File: src/rtl/apb_master_arb.sv
// apb_master_arb: two-requester round-robin APB master with a wait-state timeout.
module apb_master_arb #(
  parameter int unsigned ADDRESS_SIZE = 32,
  parameter int unsigned DATA_SIZE    = 32,
  parameter int unsigned TIMEOUT      = 16
) (
  input  logic                      clk,
  input  logic                      rst,
  input  logic [1:0]                req,
  input  logic [1:0]                req_write,
  input  logic [2*ADDRESS_SIZE-1:0] req_addr,
  input  logic [2*DATA_SIZE-1:0]    req_wdata,
  output logic [1:0]                done,
  output logic [DATA_SIZE-1:0]      rdata,
  output logic                      err,
  output logic                      busy,
  output logic                      psel,
  output logic                      penable,
  output logic                      pwrite,
  output logic [ADDRESS_SIZE-1:0]   paddr,
  output logic [DATA_SIZE-1:0]      pwdata,
  input  logic                      pready,
  input  logic                      pslverr,
  input  logic [DATA_SIZE-1:0]      prdata
);

  localparam int unsigned   CW  = (TIMEOUT == 0) ? 1 : $clog2(TIMEOUT + 1);
  localparam logic [CW-1:0] TMO = CW'(TIMEOUT);

  typedef enum logic [1:0] {
    IDLE,
    SETUP,
    ACCESS
  } state_t;

  state_t                  state_q, state_d;
  logic                    psel_q, psel_d;
  logic                    penable_q, penable_d;
  logic                    pwrite_q, pwrite_d;
  logic [ADDRESS_SIZE-1:0] paddr_q, paddr_d;
  logic [DATA_SIZE-1:0]    pwdata_q, pwdata_d;
  logic [DATA_SIZE-1:0]    rdata_q, rdata_d;
  logic [1:0]              done_q, done_d;
  logic                    err_q, err_d;
  logic                    winner_q, winner_d;
  logic                    last_grant_q, last_grant_d;
  logic [CW-1:0]           tcnt_q, tcnt_d;

  logic [1:0]              eligible;
  logic                    grant_idx;
  logic [1:0]              winner_onehot;
  logic [CW-1:0]           tcnt_inc;

  // State and registered outputs.
  always_ff @(posedge clk or posedge rst) begin
    if (rst) begin
      state_q      <= IDLE;
      psel_q       <= 1'b0;
      penable_q    <= 1'b0;
      pwrite_q     <= 1'b0;
      paddr_q      <= '0;
      pwdata_q     <= '0;
      rdata_q      <= '0;
      done_q       <= '0;
      err_q        <= 1'b0;
      winner_q     <= 1'b0;
      last_grant_q <= 1'b1;
      tcnt_q       <= '0;
    end else begin
      state_q      <= state_d;
      psel_q       <= psel_d;
      penable_q    <= penable_d;
      pwrite_q     <= pwrite_d;
      paddr_q      <= paddr_d;
      pwdata_q     <= pwdata_d;
      rdata_q      <= rdata_d;
      done_q       <= done_d;
      err_q        <= err_d;
      winner_q     <= winner_d;
      last_grant_q <= last_grant_d;
      tcnt_q       <= tcnt_d;
    end
  end

  // Arbitration, FSM next state and next registered outputs.
  always_comb begin
    state_d      = state_q;
    psel_d       = psel_q;
    penable_d    = penable_q;
    pwrite_d     = pwrite_q;
    paddr_d      = paddr_q;
    pwdata_d     = pwdata_q;
    rdata_d      = rdata_q;
    done_d       = '0;
    err_d        = 1'b0;
    winner_d     = winner_q;
    last_grant_d = last_grant_q;
    tcnt_d       = tcnt_q;

    // A requester just completed is masked so a still-high req is not re-granted.
    eligible      = req & ~done_q;
    grant_idx     = (eligible == 2'b11) ? ~last_grant_q : eligible[1];
    winner_onehot = winner_q ? 2'b10 : 2'b01;
    tcnt_inc      = (tcnt_q == '1) ? tcnt_q : tcnt_q + CW'(1);

    case (state_q)
      IDLE: begin
        if (eligible != 2'b00) begin
          state_d      = SETUP;
          psel_d       = 1'b1;
          penable_d    = 1'b0;
          winner_d     = grant_idx;
          last_grant_d = grant_idx;
          tcnt_d       = '0;
          pwrite_d     = req_write[grant_idx];
          paddr_d      = grant_idx ? req_addr[ADDRESS_SIZE +: ADDRESS_SIZE]
                                   : req_addr[0 +: ADDRESS_SIZE];
          pwdata_d     = grant_idx ? req_wdata[DATA_SIZE +: DATA_SIZE]
                                   : req_wdata[0 +: DATA_SIZE];
        end
      end
      SETUP: begin
        state_d   = ACCESS;
        penable_d = 1'b1;
      end
      ACCESS: begin
        if (pready) begin
          state_d   = IDLE;
          psel_d    = 1'b0;
          penable_d = 1'b0;
          done_d    = winner_onehot;
          err_d     = pslverr;
          if (!pwrite_q) begin
            rdata_d = prdata;
          end
        end else begin
          tcnt_d = tcnt_inc;
          if ((TIMEOUT != 0) && (tcnt_inc == TMO)) begin
            state_d   = IDLE;
            psel_d    = 1'b0;
            penable_d = 1'b0;
            done_d    = winner_onehot;
            err_d     = 1'b1;
          end
        end
      end
      default: begin
        state_d   = IDLE;
        psel_d    = 1'b0;
        penable_d = 1'b0;
      end
    endcase
  end

  assign psel    = psel_q;
  assign busy    = psel_q;
  assign penable = penable_q;
  assign pwrite  = pwrite_q;
  assign paddr   = paddr_q;
  assign pwdata  = pwdata_q;
  assign rdata   = rdata_q;
  assign done    = done_q;
  assign err     = err_q;

endmodule

File: config.mk
export PLATFORM = ihp-sg13g2
export DESIGN_NAME = apb_master_arb
export DESIGN_NICKNAME = d
export VERILOG_FILES = /design/src/rtl/apb_master_arb.sv
export SDC_FILE = /design/constraint.sdc
export NUM_CORES = 1
export LEC_CHECK = 0
export ABC_AREA = 1
export BUFFER_PORTS_ARGS = -buffer_cell sg13g2_buf_2
export CORE_AREA = 18 18 218 172
export DETAILED_ROUTE_END_ITERATION = 7
export DIE_AREA = 0 0 236 190
export MAX_ROUTING_LAYER = Metal4
export SETUP_SLACK_MARGIN = 0.4
export SYNTH_ARGS = -nofsm -noshare
export SYNTH_HDL_FRONTEND = slang
export SYNTH_SLANG_ARGS = --single-unit
File: constraint.sdc
create_clock -name clk -period 7 [get_ports clk]
set_input_delay 1.4 -clock clk [delete_from_list [all_inputs] [get_ports clk]]
set_output_delay 1.4 -clock clk [all_outputs]
set_load 0.05 [all_outputs]
# After elaboration in Yosys (flattened, before gate mapping)
# Index checks and enable logic that the tools add are counted.
totals:
  register_bits: 111
  inputBits: 168
  output_inout_bits: 103
  elab_cells: 61
op_classes:
  add_sub_neg: 1
  n_lt_le_gt_ge: 1
  n_eq_ne: 8
  n_mux: 26
  bitwise_logic: 5
  reduce_logical: 8
ops:
  columns: ["operator", "n"]
  rows:
  - ["2-to-1 mux 32 bit", 2]
  - ["2-to-1 mux 5 bit", 3]
  - ["2-to-1 mux 2 bit", 7]
  - ["== test 5 bit, second input constant", 2]
  - ["2-to-1 mux 1 bit", 10]
  - ["case mux 5 bit (2 select lines)", 1]
  - ["AND reduction 3 bit", 3]
  - ["case mux 1 bit (3 select lines)", 2]
  - ["case mux 2 bit (3 select lines)", 1]
  - ["adder 5 x 1 -> 5 bit, second input constant", 1]
  - ["== test 2 bit, second input constant", 2]
  - ["!= test 2 bit, second input constant", 2]
  - ["AND reduction 2 bit", 2]
  - ["nonzero test 2 bit", 2]
  - ["!= test 3 bit, second input constant", 1]
  - ["inverter 1 bit", 3]
  - ["AND 2 bit", 1]
  - ["== test 2 x 1 -> 1 bit, second input constant", 1]
  - ["logical NOT 2 bit", 1]
  - ["< comparator 1 x 2 -> 1 bit, second input constant", 1]
  - ["inverter 2 bit", 1]

# Logic depth before layout (Yosys ltp)
# Gate-level depths: netlist (run 1).
logic_depth:
  depth_word: 6
  depth_mapped: 11
  depth_no_buf: 8

# Worst setup path after synthesis (run 1)
# OpenSTA, ideal clock, no wires.
synth_path:
  kind: "input to register"
  from: "input port req[1]"
  to: "register pwdata_q[21], in the netlist pwdata[21]"
  setup_time_ns: 0.119
  arrival_time_ns: 2.041
  required_ns: 6.881
  path_slack_ns: 4.841
  cell_stages: 10
  path_buffers: 4
  path_cell_list: "inv_1 o21ai_1 nand2_1 buf_4 nor2b_2 buf_8 buf_16 buf_16 nand2_1 nand2_1"
synth_between:
  elab_chain_cells: 4
  elab_cells_between_ends: 6
  classes_between: "1 x eq/ne; 2 x mux; 1 x bitwise; 2 x reduce/logical"
synth_rtl:
  columns: ["element", "line_no", "rtl"]
  rows:
  - ["from (decl)", "9", "input logic [1:0] req,"]
  - ["AND 2 bit *", "101", "eligible = req & ~done_q;"]
  - ["== test 2 bit", "102", "grant_idx = (eligible == 2'b11) ? ~last_grant_q : eligible[1];"]
  - ["2-to-1 mux 1 bit", "102", null]
  - ["2-to-1 mux 32 bit", "118", "pwdata_d = grant_idx ? req_wdata[DATA_SIZE +: DATA_SIZE]"]
  - ["to (signal assigned)", "75", "pwdata_q <= pwdata_d;"]
  - ["to (decl)", "41", "logic [DATA_SIZE-1:0] pwdata_q, pwdata_d;"]
# Every way passes the cells marked *; elsewhere a longest branch is shown, timed or not.
# A chain may end at the register's enable or synchronous reset.

==> results of run 1 <==
-- layout by cell type, fill, tap and decap left out --
| cell | synthesis | routed |
|---|---|---|
| a21o_1 | 1 | 1 |
| a21oi_1 | 4 | 4 |
| a22oi_1 | 27 | 27 |
| buf_1 | 8 | 53 |
| buf_16 | 4 | 16 |
| buf_2 | 5 | 270 |
| buf_8 | 7 | 1 |
| dfrbpq_1 | 110 | 110 |
| inv_1 | 14 | 16 |
| mux2_1 | 32 | 32 |
| nand2_1 | 168 | 168 |
| nand2_2 | 19 | 19 |
| nand2b_1 | 2 | 2 |
| nand3_1 | 42 | 42 |
| nand3b_1 | 1 | 1 |
| nor2_1 | 7 | 7 |
| nor2_2 | 1 | 1 |
| nor2b_1 | 1 | 1 |
| nor2b_2 | 1 | 1 |
| nor3_1 | 1 | 1 |
| o21ai_1 | 6 | 6 |
-- report_power, final --
group	total, mW	internal [mW]	switching, mW
clock network	0.518	0.343	0.175
registers	1.35	1.26	0.0941
logic	1.10	0.342	0.757
total	2.97	1.94	1.03
-- sequential cells by signal (all words and copies together) (netlist names) --
| name | cells |
|---|---|
| rdata | 32 |
| paddr | 32 |
| state_q | 2 |
| done | 2 |
| pwdata | 32 |
| err | 1 |
| tcnt_q | 5 |
| pwrite | 1 |
| last_grant_q | 1 |
| busy | 1 |
| winner_q | 1 |
-- critical path, cell delays in order --
cell	delay (ns)
buf_2	0.06
inv_1	0.15
buf_1	0.21
buf_1	0.21
buf_1	0.20
buf_1	0.17
buf_1	0.22
buf_1	0.25
-- through the flow --
stage / utilization, % / cells / cell area (sq um) / hold slack (ns) / power [mW]
CTS: 39.6 / 779 / 12000 / 0.250 / 3.00
floorplan: - / 465 / 8880 / 0.232 / 2.16
detailed placement: 37.1 / 760 / 11200 / 0.250 / 2.48
finish: 39.6 / 779 / 12000 / 0.248 / 2.97
global placement: 37.1 / 760 / 11200 / 0.236 / 2.47
global route: 39.6 / 779 / 12000 / 0.264 / 3.11
-- cell type report --
| type | instances | area [sq um] | share of cell area, % |
|---|---|---|---|
| Timing Repair Buffer | 323 | 2830 | 23.7 |
| Multi-Input combinational cell | 313 | 2910 | 24.3 |
| Inverter | 14 | 76.2 | 0.637 |
| Clock inverter | 2 | 10.9 | 0.0910 |
| Clock buffer | 17 | 749 | 6.26 |
| Sequential cell | 110 | 5390 | 45.0 |
-- layer usage --
layer   GRT usage [%]  part of all wire [%]  vias to the layer above
Metal5              -                     0                        -
Metal2           14.8                    51                     1861
Metal3           11.9                    48                       27
Metal1              -                     -                     2244
Metal4              0                  0.92                        0
-- worst min-delay path by stage --
| stage | from | endpoint | slack [ns] | cells after the start |
|---|---|---|---|---|
| finish | winner_q | done[0] | 0.25 | 1 |
| global route | winner_q | done[0] | 0.26 | 1 |
| CTS | winner_q | done[0] | 0.25 | 1 |
| detailed placement | winner_q | done[0] | 0.25 | 1 |
| global placement | winner_q | done[0] | 0.24 | 1 |
| floorplan | winner_q | done[0] | 0.23 | 1 |
-- kinds of logic (layout without fill, tap and decap cells) --
group                  Yosys count  after routing
AOI/OAI and AO/OA               38             38
buffers and inverters           42            356
DFF                            110            110
and+or+nand+nor                243            243
muxes                           32             32
==> metrics, run 1 <==
status=finished, violations left; failing checks=max-fanout violations; largest net degree at the start of global routing=17; Final Setup Violations=0; remaining antenna violation count=0; synth warn=1; Via-to-Cell Ratio=between 5 and 6; power per cell area=248 nW/um^2; # IOs=between 200 and 300; Setup crit start kind=primary input; Clock Sinks=110; RSZ-0062 raised after global routing=no; Crit. Startpoint=rst; Worst EP required=7.12 ns; CTS H-tree lvls=4; ranking of synthesized cells by area=dfrbpq_1, nand2_1, mux2_1; worst min path class=flop to flop; total CTS buffers=17; post-synthesis compound-gate area fraction=under 10%; Tapcell Cnt=0; die width=roughly 240 microns; Setup Skew=about 0.0014 ns; Placement Setup Slack=3.87 ns; most frequent cell after synthesis=nand2_1; Worst-Margin Slew=about 0.30 ns; Nets=between 900 and 1000; FP Rows=40; top post-synthesis cells by count=nand2_1, dfrbpq_1, nand3_1; Initial Util=29.4%; worst skew pair latency=~0.29 ns; hold buffer count at CTS=0; via count=4132; Simple-Gate Fraction of Synth Area=between 20 and 25%; Cell variety after synth=22; DRT iter0 DRCs=between 150 and 200; R2R Path Start=done[0]; die area=about 45000 sq um; Avg Inst Size Synth=about 19 sq um; FMAX=around 0.36 GHz; Layout fillers=approximately 1900; largest family of logic cells by synthesized area=simple AND/OR/NAND/NOR gates; clk buf depth=2; postcts setup bufs=0; pins over their fanout limit=1; Final Cycle Share=39.5%; CTS tree=built; Post-DP HPWL=around 19 mm; Fin Setup TNS=0 ns; gr ovfl total=0; DRC viols=0; CTS resizes=0; Total GRT Usage=a little under a tenth; post-synthesis xor/xnor area fraction=0%; first-pass detailed-route iteration total=4; Routed Metal2 length=approximately 12 mm; Placer Congestion=~0.73; area delta synth->final=34.7%; WL/cell=slightly below 30 microns; Critical Path Sink Type=async pin; static leakage=around 1200 nW; max cap viols=0; #FFs+latches synth=110; setup ws final=~4.2 ns; diodes inserted=0; WL Metal4=between 200 and 250 microns; crit-path max FO=8; Max Slew Vio Count=0; Die Ht=~190 microns; mapped cell area=between 8000 and 9000 sq um; Post-synth top flop=dfrbpq_1; root buf cell=buf_8; Post-Syn Instances=roughly 470; Metal3 wire length=approximately 11 mm; critical setup path kind=primary input to async pin; core area=30200 sq um; Synth area leader=dfrbpq_1; post-synthesis mux area share=between 6 and 7%; Total Wirelength=22.8 mm; maximum vdd drop=between 0.002 and 0.003 V; post-layout min period=about 2.8 ns; Worst-path clk slew=around 0.030 ns; vias in the first global route=4639; first-pass GRT wire length=approximately 33 mm; initial antenna violation count=0; Reg2Reg Depth=10; count of buffers from port buffering=270; share of layout cells above drive strength 1=between 30% and 40%; Seq/Total Area, Yosys=roughly 60%; slew margin rel.=between 80 and 90%; area share of the largest cell type after synthesis=60.7%; crit path to=pwdata[10]; synthesized net count=between 600 and 700; R2R setup slack=around 5.3 ns; Fin. Hold Viols=0; worst r2r dst=pwdata[6]; CP arrival=roughly 2.9 ns
Note: power is estimated with default switching activity, not from simulation.
==> run 2: changes to the inputs <==
--- a/config.mk
+++ b/config.mk
@@ -5,11 +5,11 @@
 export SDC_FILE = /design/constraint.sdc
 export NUM_CORES = 1
 export LEC_CHECK = 0
-export ABC_AREA = 1
+export ABC_AREA = 0
 export BUFFER_PORTS_ARGS = -buffer_cell sg13g2_buf_2
-export CORE_AREA = 18 18 218 172
+export CORE_AREA = 18 18 219 172
 export DETAILED_ROUTE_END_ITERATION = 7
-export DIE_AREA = 0 0 236 190
+export DIE_AREA = 0 0 237 190
 export MAX_ROUTING_LAYER = Metal4
 export SETUP_SLACK_MARGIN = 0.4
 export SYNTH_ARGS = -nofsm -noshare
==> constraint.sdc (replaced) <==
create_clock -name clk -period 2.55 [get_ports clk]
set_input_delay 0.51 -clock clk [delete_from_list [all_inputs] [get_ports clk]]
set_output_delay 0.51 -clock clk [all_outputs]
set_load 0.05 [all_outputs]
==> run 2 against run 1 <==
Against the previous run: the run still ends with max-fanout violations unresolved; sequential power grew to 2.7 times the previous value; hold slack better by 0.034 ns; final cell count is 4.6% higher; non-clock buffer count is 20 higher; first-iteration DRC count is 14% higher; critical path depth down 3; final area up 3.3%; area after synthesis up 0.67%; highest routed layer unchanged.
==> metrics, run 2 <==
FMAX=0.672 GHz; area share of the largest cell type after synthesis=60.3% (-0.40 points); diodes inserted=0 (unchanged); status=finished, violations left; mapped cell area=8940 sq um (+0.67%); synthesized net count=655 (+3.5%); DRC viols=0 (unchanged); critical path's slowest cell=nor3_2; CTS resizes=0 (unchanged); most frequent CP cell=buf_1; Seq/Total Area, Yosys=60.3% (-0.40 points); post-layout min period=around 1.5 ns; first-pass GRT wire length=33.9 mm (+3.0%); vias in the first global route=4899 (+5.6%); Area after DPL=11600 sq um (+3.5%); Metal3 wire length=11.3 mm (+2.9%); FP Rows=40 (unchanged); static leakage=1210 nW (-0.90%); Avg Inst Size Synth=18.4 sq um (-3.9%); CP max stage delay=0.28 ns (+0.03 ns); clk buf depth=2 (unchanged); maximum vdd drop=0.0125 V (+370%); DRT iter0 DRCs=184 (+14%); Total Wirelength=23.3 mm (+2.0%); Hold Startpoint=winner_q; remaining antenna violation count=0 (unchanged); first-pass detailed-route iteration total=4 (unchanged); Worst-Margin Slew=0.354 ns (+0.0560 ns); CTS tree=built; CP arrival=1.67 ns (-1.21 ns); Total GRT Usage=9.12% (about the same); crit-path cells=nand2b_2 -> nor3_2 -> buf_1 -> buf_1 -> mux2_1; power per cell area=674 nW/um^2 (+170%); WL Metal4=350 microns (+67%); Final Setup Violations=0 (unchanged); Die Ht=190 microns (unchanged); critical setup path kind=flop to flop; Tapcell Cnt=0 (unchanged); Synth area leader=dfrbpq_1; R2R Path Start=state_q[1]; count of buffers from port buffering=270 (unchanged); slew margin rel.=85.9% (-2.2 points); RSZ-0062 raised after global routing=no; Nets=983 (+3.8%); Crit. Startpoint=state_q[1]; die area=45000 sq um (+0.42%); gr ovfl total=0 (unchanged); Clock Sinks=110 (unchanged); Critical Path Sink Type=flop; via count=4456 (+7.8%); Overall Power=8.33 mW (+180%); postcts setup bufs=0 (unchanged); Worst EP required=2.74 ns (-4.38 ns); total CTS buffers=17 (unchanged); area delta synth->final=38.2%; share of layout cells above drive strength 1=37.8% (-1.7 points); largest net degree at the start of global routing=17 (unchanged); Post-DP HPWL=19.5 mm (+1.9%); Routed Metal2 length=11.6 mm (-0.15%); Post-synth top flop=dfrbpq_1; CTS H-tree lvls=4 (unchanged); # IOs=271 (unchanged); failing checks=max-fanout violations; most frequent cells in the layout=buf_2, dfrbpq_1, a21oi_1; top post-synthesis cells by count=dfrbpq_1, a21oi_1, nand2_1; Cell variety after synth=25 (+14%); pins over their fanout limit=1 (unchanged); ranking of synthesized cells by area=dfrbpq_1, a22oi_1, a21oi_1; root buf cell=buf_8; max cap viols=0 (unchanged); Fin. Hold Viols=0 (unchanged); worst skew pair latency=0.30 ns (about the same); core area=30300 sq um (+0.48%); Worst-path clk slew=0.03 ns (about the same); die width=237 microns (+0.42%); Final Cycle Share=about three fifths; commonest non-fill, non-tap cell in the layout=buf_2; Post-Syn Instances=487 (+4.7%); Via-to-Cell Ratio=5.47 (+3.1%); Fin Setup TNS=0 ns (unchanged); #FFs+latches synth=110 (unchanged); Setup crit start kind=flop; Initial Util=29.5% (+0.057 points); synth warn=1 (unchanged); Placer Congestion=0.763 (+4.1%); worst min path class=flop to flop; most frequent cell after synthesis=dfrbpq_1; Max Slew Vio Count=0 (unchanged); Setup Skew=0.0102 ns (+0.00875 ns); crit-path max FO=8 (unchanged); hold buffer count at CTS=0 (unchanged); cell area after layout=12400 sq um (+3.3%); WL/cell=28.6 microns (-2.6%); initial antenna violation count=0 (unchanged)
-- run 2: layer usage --
layer | vias to the layer above | track usage [%] | share of wire (%)
Metal3 | 53 | 11.7 | 49
Metal1 | 2390 | - | -
Metal4 | 0 | 0 | 1.5
Metal2 | 2013 | 15.0 | 50
Metal5 | - | - | 0
-- run 2: power breakdown --
group | internal (mW) | total (mW) | switching (mW)
Clock | 0.941 | 1.43 | 0.484
Combinational | 1.00 | 3.19 | 2.19
Sequential | 3.44 | 3.71 | 0.273
-- run 2: final cells by class --
| class | count | area, sq um |
|---|---|---|
| fill | 1863 | 18000 |
| sequential | 110 | 5390 |
| timing repair buffer | 343 | 3020 |
| multi-input combinational | 273 | 2800 |
| clock buffer | 17 | 749 |
| inverter | 70 | 383 |
| clock inverter | 2 | 10.9 |
-- run 2: kinds of logic after synthesis --
kind of cell,count (synthesis),share of synthesized area (%)
compound gates,143,15.9
flops,110,60.3
buf+inv,104,8.40
mux,32,6.54
simple gates,98,8.85
-- run 2: path summary, 6_finish.rpt --
check / slack [ns] / cells after the start / endpoint
max: 1.06 / 5 / rdata[9]
min: 0.28 / 1 / done[0]
max reg2reg: 1.06 / 5 / rdata[9]
min reg2reg: 0.28 / 1 / done[0]
max in group asynchronous: 1.35 / 5 / tcnt_q[1]
min in group asynchronous: 0.49 / 2 / pwdata[13]
-- run 2: per-stage QoR --
step,utilization (%),hold WS [ns],cells,setup slack (ns)
floorplan,-,0.249,487,0.869
global placement,38.2,0.280,796,0.825
detailed placement,38.2,0.279,796,0.775
CTS,40.7,0.276,815,1.03
global route,40.7,0.287,815,0.969
finish,40.7,0.282,815,1.06
-- run 2: critical path: cells and delay by family, from the launching register on --
| kind | cells | cell delay [ns] |
|---|---|---|
| and+or+nand+nor | 2 | 0.43 |
| muxes | 1 | 0.22 |
| DFF | 1 | 0.23 |
| buffers and inverters | 2 | 0.49 |
